`src/rtl/mips_multicycle_ctrl.sv`:
```
// ---------------------------------------------------------------------------
// mips_multicycle_ctrl
//
// Main control FSM for the multicycle MIPS datapath. It decodes Opcode/Funct
// from the held instruction register, steps the instruction through its
// phases, and drives the ALU control code, the operand selects and every
// datapath write strobe. The ALU Zero flag resolves branches in BRANCH.
//
// Optional feature: define MCTRL_BNE_EN to decode opcode 000101 (bne) into
// BRANCH with an inverted Zero qualification. Without it, bne is illegal.
//
// Ports:
//   Clock      in   system clock, rising edge
//   Reset_n    in   asynchronous active-low reset
//   Opcode     in   IR[31:26]
//   Funct      in   IR[5:0]
//   Zero       in   ALU zero flag, valid in the current cycle
//   PCWrite    out  PC load strobe (unconditional and branch writes combined)
//   IorD       out  memory address select: 0=PC, 1=ALUOut
//   MemRead    out  memory read strobe
//   MemWrite   out  memory write strobe
//   IRWrite    out  instruction register load strobe
//   MemtoReg   out  register write-data select: 0=ALUOut, 1=MDR
//   RegDst     out  destination register select: 0=rt, 1=rd
//   RegWrite   out  register file write strobe
//   ALUSrcA    out  ALU operand A select: 0=PC, 1=A
//   ALUSrcB    out  ALU operand B select: 00=B, 01=4, 10=ext imm, 11=sext imm<<2
//   ZeroExt    out  immediate extension: 1=zero-extend, 0=sign-extend
//   PCSource   out  PC source: 00=ALU result, 01=ALUOut, 10=jump target
//   ALUControl out  operation code to the ALU
//   Illegal    out  one-cycle pulse on an unsupported opcode or funct
//   State      out  current state, debug only
// ---------------------------------------------------------------------------
module mips_multicycle_ctrl #(
    parameter int STATE_W = 4
) (
    input  logic               Clock,
    input  logic               Reset_n,
    input  logic [5:0]         Opcode,
    input  logic [5:0]         Funct,
    input  logic               Zero,
    output logic               PCWrite,
    output logic               IorD,
    output logic               MemRead,
    output logic               MemWrite,
    output logic               IRWrite,
    output logic               MemtoReg,
    output logic               RegDst,
    output logic               RegWrite,
    output logic               ALUSrcA,
    output logic [1:0]         ALUSrcB,
    output logic               ZeroExt,
    output logic [1:0]         PCSource,
    output logic [3:0]         ALUControl,
    output logic               Illegal,
    output logic [STATE_W-1:0] State
);

    typedef enum logic [3:0] {
        FETCH  = 4'd0,
        DECODE = 4'd1,
        MEMADR = 4'd2,
        MEMRD  = 4'd3,
        MEMWB  = 4'd4,
        MEMWR  = 4'd5,
        EXEC   = 4'd6,
        RWB    = 4'd7,
        BRANCH = 4'd8,
        JUMP   = 4'd9,
        IEXEC  = 4'd10,
        IWB    = 4'd11
    } state_t;

    localparam logic [3:0] ALU_AND = 4'b0000;
    localparam logic [3:0] ALU_OR  = 4'b0001;
    localparam logic [3:0] ALU_ADD = 4'b0010;
    localparam logic [3:0] ALU_SUB = 4'b0110;
    localparam logic [3:0] ALU_SLT = 4'b0111;
    localparam logic [3:0] ALU_NOR = 4'b1100;
    localparam logic [3:0] ALU_XOR = 4'b1101;

    localparam logic [5:0] OP_R    = 6'b000000;
    localparam logic [5:0] OP_LW   = 6'b100011;
    localparam logic [5:0] OP_SW   = 6'b101011;
    localparam logic [5:0] OP_BEQ  = 6'b000100;
    localparam logic [5:0] OP_J    = 6'b000010;
    localparam logic [5:0] OP_ADDI = 6'b001000;
    localparam logic [5:0] OP_ANDI = 6'b001100;
    localparam logic [5:0] OP_ORI  = 6'b001101;
    localparam logic [5:0] OP_SLTI = 6'b001010;
`ifdef MCTRL_BNE_EN
    localparam logic [5:0] OP_BNE  = 6'b000101;
`endif

    localparam logic [5:0] FN_ADD = 6'b100000;
    localparam logic [5:0] FN_SUB = 6'b100010;
    localparam logic [5:0] FN_AND = 6'b100100;
    localparam logic [5:0] FN_OR  = 6'b100101;
    localparam logic [5:0] FN_XOR = 6'b100110;
    localparam logic [5:0] FN_NOR = 6'b100111;
    localparam logic [5:0] FN_SLT = 6'b101010;

    state_t     r_state;
    state_t     w_next;

    logic       w_pcWrite;
    logic       w_iorD;
    logic       w_memRead;
    logic       w_memWrite;
    logic       w_irWrite;
    logic       w_memtoReg;
    logic       w_regDst;
    logic       w_regWrite;
    logic       w_aluSrcA;
    logic [1:0] w_aluSrcB;
    logic       w_zeroExt;
    logic [1:0] w_pcSource;
    logic [3:0] w_aluControl;
    logic       w_illegal;
    logic [3:0] w_fnAlu;
    logic       w_fnValid;
    logic [3:0] w_immAlu;
    logic       w_immZext;

    // State register; reset drops straight back to FETCH.
    always_ff @(posedge Clock or negedge Reset_n) begin
        if (!Reset_n) begin
            r_state <= FETCH;
        end else begin
            r_state <= w_next;
        end
    end

    // R-type funct map, shared by EXEC for both the ALU code and the
    // legality check.
    always_comb begin
        w_fnAlu   = ALU_ADD;
        w_fnValid = 1'b1;
        case (Funct)
            FN_ADD:  w_fnAlu = ALU_ADD;
            FN_SUB:  w_fnAlu = ALU_SUB;
            FN_AND:  w_fnAlu = ALU_AND;
            FN_OR:   w_fnAlu = ALU_OR;
            FN_XOR:  w_fnAlu = ALU_XOR;
            FN_NOR:  w_fnAlu = ALU_NOR;
            FN_SLT:  w_fnAlu = ALU_SLT;
            default: w_fnValid = 1'b0;
        endcase
    end

    // I-type immediate map. IEXEC and IWB both use it, which is how IWB
    // holds the IEXEC ALU settings while the IR stays stable.
    always_comb begin
        w_immAlu  = ALU_ADD;
        w_immZext = 1'b0;
        case (Opcode)
            OP_ANDI: begin w_immAlu = ALU_AND; w_immZext = 1'b1; end
            OP_ORI:  begin w_immAlu = ALU_OR;  w_immZext = 1'b1; end
            OP_SLTI: w_immAlu = ALU_SLT;
            default: w_immAlu = ALU_ADD;
        endcase
    end

    // Next-state and Moore outputs. Only PCWrite in BRANCH looks at Zero.
    always_comb begin
        w_next       = FETCH;
        w_pcWrite    = 1'b0;
        w_iorD       = 1'b0;
        w_memRead    = 1'b0;
        w_memWrite   = 1'b0;
        w_irWrite    = 1'b0;
        w_memtoReg   = 1'b0;
        w_regDst     = 1'b0;
        w_regWrite   = 1'b0;
        w_aluSrcA    = 1'b0;
        w_aluSrcB    = 2'b00;
        w_zeroExt    = 1'b0;
        w_pcSource   = 2'b00;
        w_aluControl = 4'b0000;
        w_illegal    = 1'b0;
        case (r_state)
            FETCH: begin
                w_memRead    = 1'b1;
                w_irWrite    = 1'b1;
                w_aluSrcB    = 2'b01;
                w_aluControl = ALU_ADD;
                w_pcSource   = 2'b00;
                w_pcWrite    = 1'b1;
                w_next       = DECODE;
            end
            DECODE: begin
                w_aluSrcB    = 2'b11;
                w_aluControl = ALU_ADD;
                case (Opcode)
                    OP_LW, OP_SW:                      w_next = MEMADR;
                    OP_R:                              w_next = EXEC;
                    OP_BEQ:                            w_next = BRANCH;
`ifdef MCTRL_BNE_EN
                    OP_BNE:                            w_next = BRANCH;
`endif
                    OP_J:                              w_next = JUMP;
                    OP_ADDI, OP_ANDI, OP_ORI, OP_SLTI: w_next = IEXEC;
                    default: begin
                        w_next    = FETCH;
                        w_illegal = 1'b1;
                    end
                endcase
            end
            MEMADR: begin
                w_aluSrcA    = 1'b1;
                w_aluSrcB    = 2'b10;
                w_aluControl = ALU_ADD;
                w_next       = (Opcode == OP_LW) ? MEMRD : MEMWR;
            end
            MEMRD: begin
                w_memRead = 1'b1;
                w_iorD    = 1'b1;
                w_next    = MEMWB;
            end
            MEMWB: begin
                w_regWrite = 1'b1;
                w_memtoReg = 1'b1;
                w_next     = FETCH;
            end
            MEMWR: begin
                w_memWrite = 1'b1;
                w_iorD     = 1'b1;
                w_next     = FETCH;
            end
            EXEC: begin
                w_aluSrcA = 1'b1;
                w_aluSrcB = 2'b00;
                if (w_fnValid) begin
                    w_aluControl = w_fnAlu;
                    w_next       = RWB;
                end else begin
                    w_aluControl = ALU_ADD;
                    w_illegal    = 1'b1;
                    w_next       = FETCH;
                end
            end
            RWB: begin
                w_regWrite = 1'b1;
                w_regDst   = 1'b1;
                w_next     = FETCH;
            end
            BRANCH: begin
                w_aluSrcA    = 1'b1;
                w_aluSrcB    = 2'b00;
                w_aluControl = ALU_SUB;
                w_pcSource   = 2'b01;
`ifdef MCTRL_BNE_EN
                w_pcWrite    = (Opcode == OP_BNE) ? ~Zero : Zero;
`else
                w_pcWrite    = Zero;
`endif
                w_next       = FETCH;
            end
            JUMP: begin
                w_pcSource = 2'b10;
                w_pcWrite  = 1'b1;
                w_next     = FETCH;
            end
            IEXEC: begin
                w_aluSrcA    = 1'b1;
                w_aluSrcB    = 2'b10;
                w_aluControl = w_immAlu;
                w_zeroExt    = w_immZext;
                w_next       = IWB;
            end
            IWB: begin
                w_regWrite   = 1'b1;
                w_aluSrcA    = 1'b1;
                w_aluSrcB    = 2'b10;
                w_aluControl = w_immAlu;
                w_zeroExt    = w_immZext;
                w_next       = FETCH;
            end
            default: w_next = FETCH;
        endcase
    end

    // Outputs are masked by Reset_n so an aborted instruction's strobes
    // vanish the moment reset asserts, not at the next edge.
    assign PCWrite    = Reset_n & w_pcWrite;
    assign IorD       = Reset_n & w_iorD;
    assign MemRead    = Reset_n & w_memRead;
    assign MemWrite   = Reset_n & w_memWrite;
    assign IRWrite    = Reset_n & w_irWrite;
    assign MemtoReg   = Reset_n & w_memtoReg;
    assign RegDst     = Reset_n & w_regDst;
    assign RegWrite   = Reset_n & w_regWrite;
    assign ALUSrcA    = Reset_n & w_aluSrcA;
    assign ALUSrcB    = Reset_n ? w_aluSrcB : 2'b00;
    assign ZeroExt    = Reset_n & w_zeroExt;
    assign PCSource   = Reset_n ? w_pcSource : 2'b00;
    assign ALUControl = Reset_n ? w_aluControl : 4'b0000;
    assign Illegal    = Reset_n & w_illegal;
    assign State      = Reset_n ? STATE_W'(r_state) : '0;

endmodule

```
`config.mk`:
```
export PLATFORM = asap7
export DESIGN_NAME = mips_multicycle_ctrl
export DESIGN_NICKNAME = d
export VERILOG_FILES = /design/src/rtl/mips_multicycle_ctrl.sv
export SDC_FILE = /design/constraint.sdc
export NUM_CORES = 1
export LEC_CHECK = 0
export BUFFER_PORTS_ARGS = -buffer_cell BUFx4_ASAP7_75t_R
export CELL_PAD_IN_SITES_DETAIL_PLACEMENT = 0
export CELL_PAD_IN_SITES_GLOBAL_PLACEMENT = 2
export CORE_ASPECT_RATIO = 0.75
export CORE_MARGIN = 1.5
export CORE_UTILIZATION = 26
export CORNER = TC
export DETAILED_ROUTE_END_ITERATION = 6
export GPL_ROUTABILITY_DRIVEN = 0
export GPL_TIMING_DRIVEN = 0
export HOLD_SLACK_MARGIN = 8.0
export MAX_ROUTING_LAYER = M5
export PLACE_DENSITY_LB_ADDON = 0.1
export SLEW_MARGIN = 10
export SYNTH_ARGS = -nofsm -noshare
export SYNTH_HDL_FRONTEND = slang
export SYNTH_SLANG_ARGS = --single-unit
```
`constraint.sdc`:
```
# times in ps, capacitances in fF
create_clock -name Clock -period 210 [get_ports Clock]
set_clock_uncertainty 10 [all_clocks]
set_input_delay 10.5 -clock Clock [delete_from_list [all_inputs] [get_ports Clock]]
set_output_delay 10.5 -clock Clock [all_outputs]
set_load 0.5 [all_outputs]
```
==> results.cfg, run 1 <==
[run_status]
outcome = complete, but fails checks
violations = negative setup slack

[cells_and_area]
nNetsFinal = 201
largest_reg_flops = 4
layout-drive-gt1-share_pct = 65.2
finish.utilization_pct = 46.3
reg.largest.list = r_state (4)
fillers = 269
diodes = 0
final_area_um2 = 22.3
synthToLayoutAreaGrowth_pct = 72.6
top_register = r_state
layoutNonFillerInstCount = 228

[route]
detail-route-antenna-nets = 0
routed_via_density = 6.21
wirelength_um = 419
drtIter0Drc = 21
drtPass1Iterations = 2
vias = 1415
drc = 0
avgRoutedWirePerCell_um = 1.84

[clock_network]
cts_buffers = 3
cts.sinks = 4
clockRootBuffer = BUFx2
clk_latency_ps = 34
htree_num_levels = 1
tritoncts = built
clk_pin_slew_ps = 9
cts_buffer_depth = 2

[pwr]
powerDensity_nw_per_um2 = 12300
p_comb_share_pct = 81.6
peakVddDrop_uv = 4770
p_leak_nw = 27.3
clockPowerShare_pct = 8.2
p_switching_w = 0.0000999
pwr-share-seq_pct = 10.1
p_total_w = 0.000275
internal-power_w = 0.000175
swShare_pct = 36.3

[sta]
setup_viol = 24
hold_viol_final = 0
post-route-period-util_pct = 127
worstMarginPinSlew_ps = 44.9
min_period_ps = 266
slew_viol_final = 0
maxSlewHeadroom_pct = 86.0
setup_ws_ps = -56.5
rsz0062_at_grt = yes
clock.fmax_mhz = 3750

[global_routing]
globalRoute.totalOverflow = 0
gr-usage-all-layers_pct = 6.46
grt_max_degree = 11
grt_pass1_vias = 1326
grt_pass1_wl_um = 645

[placement]
placed_cells = 200
pre_cts_slack_ps = -37.6
port-buffer-count = 33
hpwl_um = 315
post_dp_cell_area_um2 = 17.7

[setup_path]
crit_fanout = 4
arrival_ps = 246
crit_required_ps = 190
critical_path_class = reg2out
cp-end-kind = primary output
crit_path_start_kind = register
reg2reg_slack_ps = -47

[floorplanning]
die_x_um = 11.1
start_util_pct = 26.8
dieArea_um2 = 101
die_h_um = 9.10
coreArea_um2 = 48.1
rows = 22
pin_count = 38

[logic_synthesis]
synthAdderAreaFrac_pct = 0
synthSimpleGateAreaFrac_pct = 40.7
yosysSeqAreaShare_pct = 11.7
ys_seq_elements = 4
synth_warnings = 1
synth_comb_area_leader = simple AND/OR/NAND/NOR gates
synth_area_um2 = 12.9
synthCells = 120
syn_area_per_cell_um2 = 0.108
synth-xor-area-share_pct = 2.48
synth_compound_area_share_pct = 31.3
yosysUniqueCellTypes = 35

[flow_run]
drv_cap = 0

[worst_hold_path]
min_path_type = in2async
## worst paths after layout
kind | cells past startpoint | from | to
setup / recovery | 6 | r_state[2] | ALUControl[3]
hold / removal | 4 | Reset_n | r_state[3]
setup reg to reg | 7 | r_state[3] | r_state[3]
hold reg to reg | 3 | r_state[0] | r_state[2]
max in group asynchronous | 4 | Reset_n | r_state[1]
min in group Clock | 4 | Opcode[0] | r_state[3]
## repair_timing
action / in CTS / in global routing
endpoints found under the hold margin: 4 / 0
hold buffers: 3 / 0
cloned: 0 / 0
setup buffers: 16 / 7
resized for setup: 48 / 11
endpoints found under the setup margin: 21 / 25
pin swaps: 18 / 6
## kinds of logic (layout without fill, tap and decap cells)
| logic type | count (synthesis) | count (layout) |
|---|---|---|
| buf+inv | 25 | 86 |
| flops | 4 | 4 |
| compound gates | 33 | 33 |
| other cells | 1 | 4 |
| simple gates | 55 | 55 |
| xor+xnor | 2 | 2 |
## worst max-delay path, stage by stage, from the launching register on
cell,delay [ps]
DFFASRHQNx1,66
BUFx6f,28
INVx5,8
AND3x4,26
AND4x1,35
AND3x1,29
BUFx4f,18
## layout make-up
type                    instances  area, um^2  share of cell area (%)
multi-input cells              90        10.6                    47.6
repair buffers                 59        6.58                    29.5
flip-flops and latches          4        1.52                    6.80
well taps                      44        1.28                    5.76
plain buffers                   9        1.09                    4.91
inverters                      15       0.816                    3.66
clock buffers                   3       0.219                   0.981
tie cells                       4       0.175                   0.785
## power groups by stage
stage,logic (W),registers [W],clock network [W]
final,0.000224,0.0000279,0.0000227
after CTS,0.000200,0.0000279,0.0000229
after global placement,0.000153,0.0000263,0
after detailed placement,0.000152,0.0000265,0
after global routing,0.000234,0.0000283,0.0000242
after floorplan,0.000103,0.0000260,0
## routing by layer
layer | wire length [um] | vias up | global-route usage [%]
M7 | 0 | - | -
M6 | 0 | 0 | -
M5 | 13 | 0 | 1.03
M4 | 40 | 14 | 2.10
M3 | 186 | 96 | 9.39
M2 | 179 | 743 | 11.6
M1 | - | 562 | -
## per-stage QoR
step                      hold slack, ps  TNS (ps)
final                               17.0      -850
after floorplan                    -20.7    -0.877
after detailed placement            1.66      -321
after CTS                           16.7      -774
after global placement              1.22      -330
after global routing                17.0     -1005
## cells in the final DEF (no fill, tap or decap), drive strengths merged
master,synthesis,final
OAI21,2,2
NAND3,2,2
AO21,7,7
NOR2,3,3
AND5,4,4
AND3,16,16
OR2,1,1
AND4,4,4
NOR3,1,1
XOR2,2,2
BUF,10,71
AO32,3,3
AO33,2,2
AO211,1,1
AOI21,1,1
OR3,3,3
AO22,1,1
INV,15,15
TIEHI,1,4
NAND2,3,3
AO31,2,2
OA21,8,8
OA211,4,4
OR5,1,1
AO221,2,2
OR4,1,1
DFFASRHQN,4,4
AND2,16,16
## synth_stat cells
library cell,count,area [um^2]
AND2x2,16,1.40
AND3x1,15,1.31
INVx1,12,0.525
OA21x2,8,0.816
AO21x1,6,0.525
AND4x1,4,0.408
AND5x1,4,0.467
DFFASRHQNx1,4,1.52
OA211x2,4,0.467
AO32x1,3,0.350
BUFx2,3,0.219
BUFx3,3,0.262
NAND2x1,3,0.262
NOR2x1,3,0.262
OR3x1,3,0.262
AO221x1,2,0.292
AO31x2,2,0.467
AO33x2,2,0.292
BUFx4f,2,0.233
BUFx6f,2,0.292
INVx3,2,0.146
NAND3x1,2,0.321
OAI21x1,2,0.233
XOR2x2,2,0.321
AND3x2,1,0.102
AO211x2,1,0.233
AO21x2,1,0.102
AO22x2,1,0.146
AOI21x1,1,0.117
INVx2,1,0.0583
NOR3x1,1,0.160
OR2x2,1,0.0875
OR4x1,1,0.102
OR5x1,1,0.117
TIEHIx1,1,0.0437
(Power assumes the default switching activity.)
==> run 2: changes to the inputs <==
--- a/config.mk
+++ b/config.mk
@@ -10,7 +10,7 @@
 export CELL_PAD_IN_SITES_GLOBAL_PLACEMENT = 2
 export CORE_ASPECT_RATIO = 0.75
 export CORE_MARGIN = 1.5
-export CORE_UTILIZATION = 26
+export CORE_UTILIZATION = 29
 export CORNER = TC
 export DETAILED_ROUTE_END_ITERATION = 6
 export GPL_ROUTABILITY_DRIVEN = 0
@@ -18,7 +18,7 @@
 export HOLD_SLACK_MARGIN = 8.0
 export MAX_ROUTING_LAYER = M5
 export PLACE_DENSITY_LB_ADDON = 0.1
-export SLEW_MARGIN = 10
+export SLEW_MARGIN = 20
 export SYNTH_ARGS = -nofsm -noshare
 export SYNTH_HDL_FRONTEND = slang
 export SYNTH_SLANG_ARGS = --single-unit
==> constraint.sdc (replaced) <==
# times in ps, capacitances in fF
create_clock -name Clock -period 260 [get_ports Clock]
set_clock_uncertainty 10 [all_clocks]
set_input_delay 13 -clock Clock [delete_from_list [all_inputs] [get_ports Clock]]
set_output_delay 13 -clock Clock [all_outputs]
set_load 0.5 [all_outputs]
==> results.cfg, run 2 (synthesis gave the netlist of run 1 again) <==
[sta]
setup_viol = 7
maxSlewHeadroom_pct = 82.7
min_period_ps = 269
rsz0062_at_grt = yes
post-route-period-util_pct = 103
slew_viol_final = 0
setup_ws_ps = -8.91
clock.fmax_mhz = 3720
worstMarginPinSlew_ps = 55.4
hold_viol_final = 0

[setup_path]
crit_start = r_state[3]
r2r_cells = 5
cp-endpoint = ALUControl[3]
cp-end-kind = primary output
critical_path_class = reg2out
crit_fanout = 4
r2r_end = r_state[3]
r2r-start = r_state[3]
arrival_ps = 246
reg2reg_slack_ps = 21
crit_required_ps = 237
crit_path_start_kind = register

[cells_and_area]
reg.largest.list = r_state (4)
top_register = r_state
largest_reg_flops = 4
multiInputGateArea_um2 = 10.4
synthToLayoutAreaGrowth_pct = 63.0
layout-drive-gt1-share_pct = 63.1
final_area_um2 = 21.1
finish.utilization_pct = 50.8
layoutNonFillerInstCount = 219
diodes = 0
final_common_cell = BUFx4
nNetsFinal = 196
fillers = 255
final_cell_mix = BUFx4, BUFx3, BUFx6f, AND3x1
seqCellArea_um2 = 1.52

[global_routing]
gr-usage-all-layers_pct = 6.71
globalRoute.totalOverflow = 0
grt_max_degree = 11
grt_pass1_wl_um = 620
grt_pass1_vias = 1301

[flow_run]
drv_cap = 0

[floorplanning]
die_x_um = 10.7
dieArea_um2 = 94.0
pin_count = 38
start_util_pct = 31.2
die_h_um = 8.78
rows = 20
coreArea_um2 = 41.4

[route]
avgRoutedWirePerCell_um = 1.86
wl_m4_um = 22
drtPass1Iterations = 3
vias = 1384
drc = 0
wirelength_um = 408
drtIter0Drc = 47
wl_m3_um = 165
routed_via_density = 6.32
detail-route-antenna-nets = 0
highest_layer = M5
wl_m2_um = 196

[worst_hold_path]
min_path_type = in2async

[run_status]
violations = negative setup slack
outcome = complete, but fails checks

[placement]
hpwl_um = 311
pre_cts_slack_ps = 3.25
port-buffer-count = 33
placed_cells = 196
post_dp_cell_area_um2 = 17.6

[pwr]
clockPowerShare_pct = 9.0
peakVddDrop_uv = 2650
p_comb_share_pct = 80.2
p_leak_nw = 24.6
pwr-share-seq_pct = 10.8
internal-power_w = 0.000128
swShare_pct = 37.0
p_switching_w = 0.0000754
p_total_w = 0.000204
powerDensity_nw_per_um2 = 9670

[clock_network]
clk_pin_slew_ps = 9
cts.sinks = 4
htree_num_levels = 1
clk_latency_ps = 34
cts_buffer_depth = 2
tritoncts = built
cts_buffers = 3
clockRootBuffer = BUFx2
-- run 2: repair_timing --
action | in CTS | in global routing
resized for setup | 24 | 15
endpoints found under the setup margin | 9 | 11
hold endpoints to repair | 4 | 0
setup buffers | 14 | 4
hold buffers | 3 | 0
pin swaps | 9 | 12
-- run 2: layout make-up --
type	count	share of cell area, %
Inverter	15	3.88
Tie cell	4	0.831
Tap cell	40	5.54
Timing Repair Buffer	54	27.0
Multi-Input combinational cell	90	49.3
Buffer	9	5.19
Clock buffer	3	1.04
Sequential cell	4	7.20
-- run 2: how the worst min path moves through the flow --
stage / start / endpoint / slack (ps) / cells after the start
after floorplan: Reset_n / r_state[0] / -18 / 0
after global placement: Reset_n / r_state[3] / 4 / 1
after detailed placement: Reset_n / r_state[3] / 4 / 1
after CTS: Reset_n / r_state[3] / 18 / 4
after global routing: Reset_n / r_state[1] / 18 / 4
final: Reset_n / r_state[3] / 19 / 4
-- run 2: metal layers --
layer | vias to the layer above | track usage (%)
M2 | 735 | 13.2
M3 | 76 | 8.79
M1 | 552 | -
M5 | 0 | 2.06
M6 | 0 | -
M7 | - | -
M4 | 21 | 1.14
-- run 2: per-stage QoR --
stage	setup TNS (ps)	hold WS [ps]
floorplan	0	-18.2
global placement	0	3.74
detailed placement	0	3.65
CTS	-30.5	18.1
global route	-89.1	17.9
finish	-32.5	18.9
-- run 2: power groups by stage --
| stage | clock [W] | sequential, W | combinational (W) |
|---|---|---|---|
| final | 0.0000183 | 0.0000220 | 0.000163 |
| after global routing | 0.0000201 | 0.0000221 | 0.000169 |
| after CTS | 0.0000185 | 0.0000219 | 0.000149 |
| after detailed placement | 0 | 0.0000211 | 0.000122 |
| after global placement | 0 | 0.0000211 | 0.000122 |
| after floorplan | 0 | 0.0000210 | 0.0000831 |
-- run 2: critical path, cell delays in order, from the launching register on --
cell	delay, ps
DFFASRHQNx1	74
BUFx3	28
AND3x4	27
AND4x1	36
AND3x1	29
BUFx4f	18
==> run 3: changes to the inputs <==
--- a/config.mk
+++ b/config.mk
@@ -5,14 +5,14 @@
 export SDC_FILE = /design/constraint.sdc
 export NUM_CORES = 1
 export LEC_CHECK = 0
-export BUFFER_PORTS_ARGS = -buffer_cell BUFx4_ASAP7_75t_R
 export CELL_PAD_IN_SITES_DETAIL_PLACEMENT = 0
 export CELL_PAD_IN_SITES_GLOBAL_PLACEMENT = 2
 export CORE_ASPECT_RATIO = 0.75
 export CORE_MARGIN = 1.5
-export CORE_UTILIZATION = 29
+export CORE_UTILIZATION = 30
 export CORNER = TC
 export DETAILED_ROUTE_END_ITERATION = 6
+export DONT_BUFFER_PORTS = 1
 export GPL_ROUTABILITY_DRIVEN = 0
 export GPL_TIMING_DRIVEN = 0
 export HOLD_SLACK_MARGIN = 8.0
==> results.cfg, run 3 (synthesis gave the netlist of run 1 again) <==
[sta]
clock.fmax_mhz = 3960
maxSlewHeadroom_pct = 85.0
worstMarginPinSlew_ps = 48.0
setup_viol = 0
timing.hold.ws_ps = 17.8
slew_viol_final = 0
min_period_ps = 253
post-route-period-util_pct = 97.2
rsz0062_at_grt = yes
setup_tns_ps = 0
hold_viol_final = 0

[placement]
post_dp_cell_area_um2 = 14.2
port-buffer-count = 0
hpwl_um = 298

[route]
vias = 1261
wl_m2_um = 158
wl_m4_um = 47
wirelength_um = 387
avgRoutedWirePerCell_um = 2.09
wl_m3_um = 158
detail-route-antenna-nets = 0
drtIter0Drc = 41
routed_via_density = 6.82
drtPass1Iterations = 3
drc = 0

[clock_network]
cts_buffer_depth = 2
cts.sinks = 4
cts_buffers = 3
clockRootBuffer = BUFx2
clk_pin_slew_ps = 10
clk_latency_ps = 34
tritoncts = built
htree_num_levels = 1

[cells_and_area]
layout-drive-gt1-share_pct = 52.4
largest_reg_flops = 4
final_cell_mix = BUFx3, AND2x2, AND3x1, INVx1, BUFx2
final_common_cell = BUFx3
diodes = 0
nNetsFinal = 162
top_register = r_state
final_area_um2 = 16.4
reg.largest.list = r_state (4)
finish.utilization_pct = 40.2
fillers = 238
synthToLayoutAreaGrowth_pct = 27.1

[worst_hold_path]
min_path_type = in2reg

[pwr]
peakVddDrop_uv = 1720
powerDensity_nw_per_um2 = 9360
internal-power_w = 0.0000911
swShare_pct = 40.7
pwr-share-seq_pct = 14.3
p_total_w = 0.000154
clockPowerShare_pct = 12.2
p_leak_nw = 16.1
p_comb_share_pct = 73.6
p_switching_w = 0.0000625

[global_routing]
grt_pass1_vias = 1107
gr-usage-all-layers_pct = 6.45
grt_max_degree = 11
globalRoute.totalOverflow = 0
grt_pass1_wl_um = 582

[floorplanning]
die_x_um = 10.6
pin_count = 38
rows = 20
die_h_um = 8.68
coreArea_um2 = 40.8
start_util_pct = 31.6
dieArea_um2 = 91.8

[setup_path]
crit_fanout = 5
critical_path_class = reg2out
arrival_ps = 230
crit_required_ps = 237
reg2reg_slack_ps = 27
crit_path_start_kind = register
cp-end-kind = primary output

[flow_run]
drv_cap = 0

[run_status]
outcome = complete, no violations
-- run 3: final timing paths --
kind / depth (start not counted) / from / end
max: 5 / r_state[2] / ALUControl[3]
min: 3 / Opcode[3] / r_state[3]
max reg2reg: 4 / r_state[3] / r_state[3]
min reg2reg: 2 / r_state[2] / r_state[1]
max in group asynchronous: 5 / Reset_n / r_state[1]
min in group asynchronous: 5 / Reset_n / r_state[3]
-- run 3: cell type report --
type                    instances  area [um^2]  share of cell area [%]
well taps                      40         1.17                    7.10
multi-input cells              90         9.86                    60.0
repair buffers                 19         1.59                    9.68
clock buffers                   3        0.219                    1.33
plain buffers                  10         1.11                    6.75
inverters                      15        0.787                    4.80
flip-flops and latches          4         1.52                    9.24
tie cells                       4        0.175                    1.07
-- run 3: layer usage --
metal / part of all wire, % / global-route usage (%)
M2: 41 / 11.4
M7: 0 / -
M3: 41 / 8.54
M6: 0 / -
M4: 12 / 2.20
M5: 5.9 / 2.22
-- run 3: stage by stage --
step / std cells / worst slack, ps
floorplan: 123 / 43.1
global placement: 163 / 24.5
detailed placement: 163 / 25.0
CTS: 173 / -2.05
global route: 185 / -2.57
finish: 185 / 7.33
-- run 3: what timing repair did --
action                                  in CTS  in global routing
hold endpoints to repair                     4                  0
setup buffers                                2                 12
endpoints found under the setup margin       5                  7
gates resized for setup                      3                  8
hold buffers                                 5                  0
pin swaps                                    1                  5
-- run 3: worst max-delay path, stage by stage (launching register included) --
cell,delay (ps)
DFFASRHQNx1,65
BUFx6f,28
INVx5,9
AND3x4,27
AND4x1,37
AND3x1,28
-- run 3: power groups by stage --
stage | logic (W) | clock network, W | registers, W
final | 0.000113 | 0.0000187 | 0.0000219
after CTS | 0.0000993 | 0.0000188 | 0.0000210
after global routing | 0.000119 | 0.0000202 | 0.0000221
after global placement | 0.0000943 | 0 | 0.0000212
after floorplan | 0.0000831 | 0 | 0.0000210
after detailed placement | 0.0000945 | 0 | 0.0000212
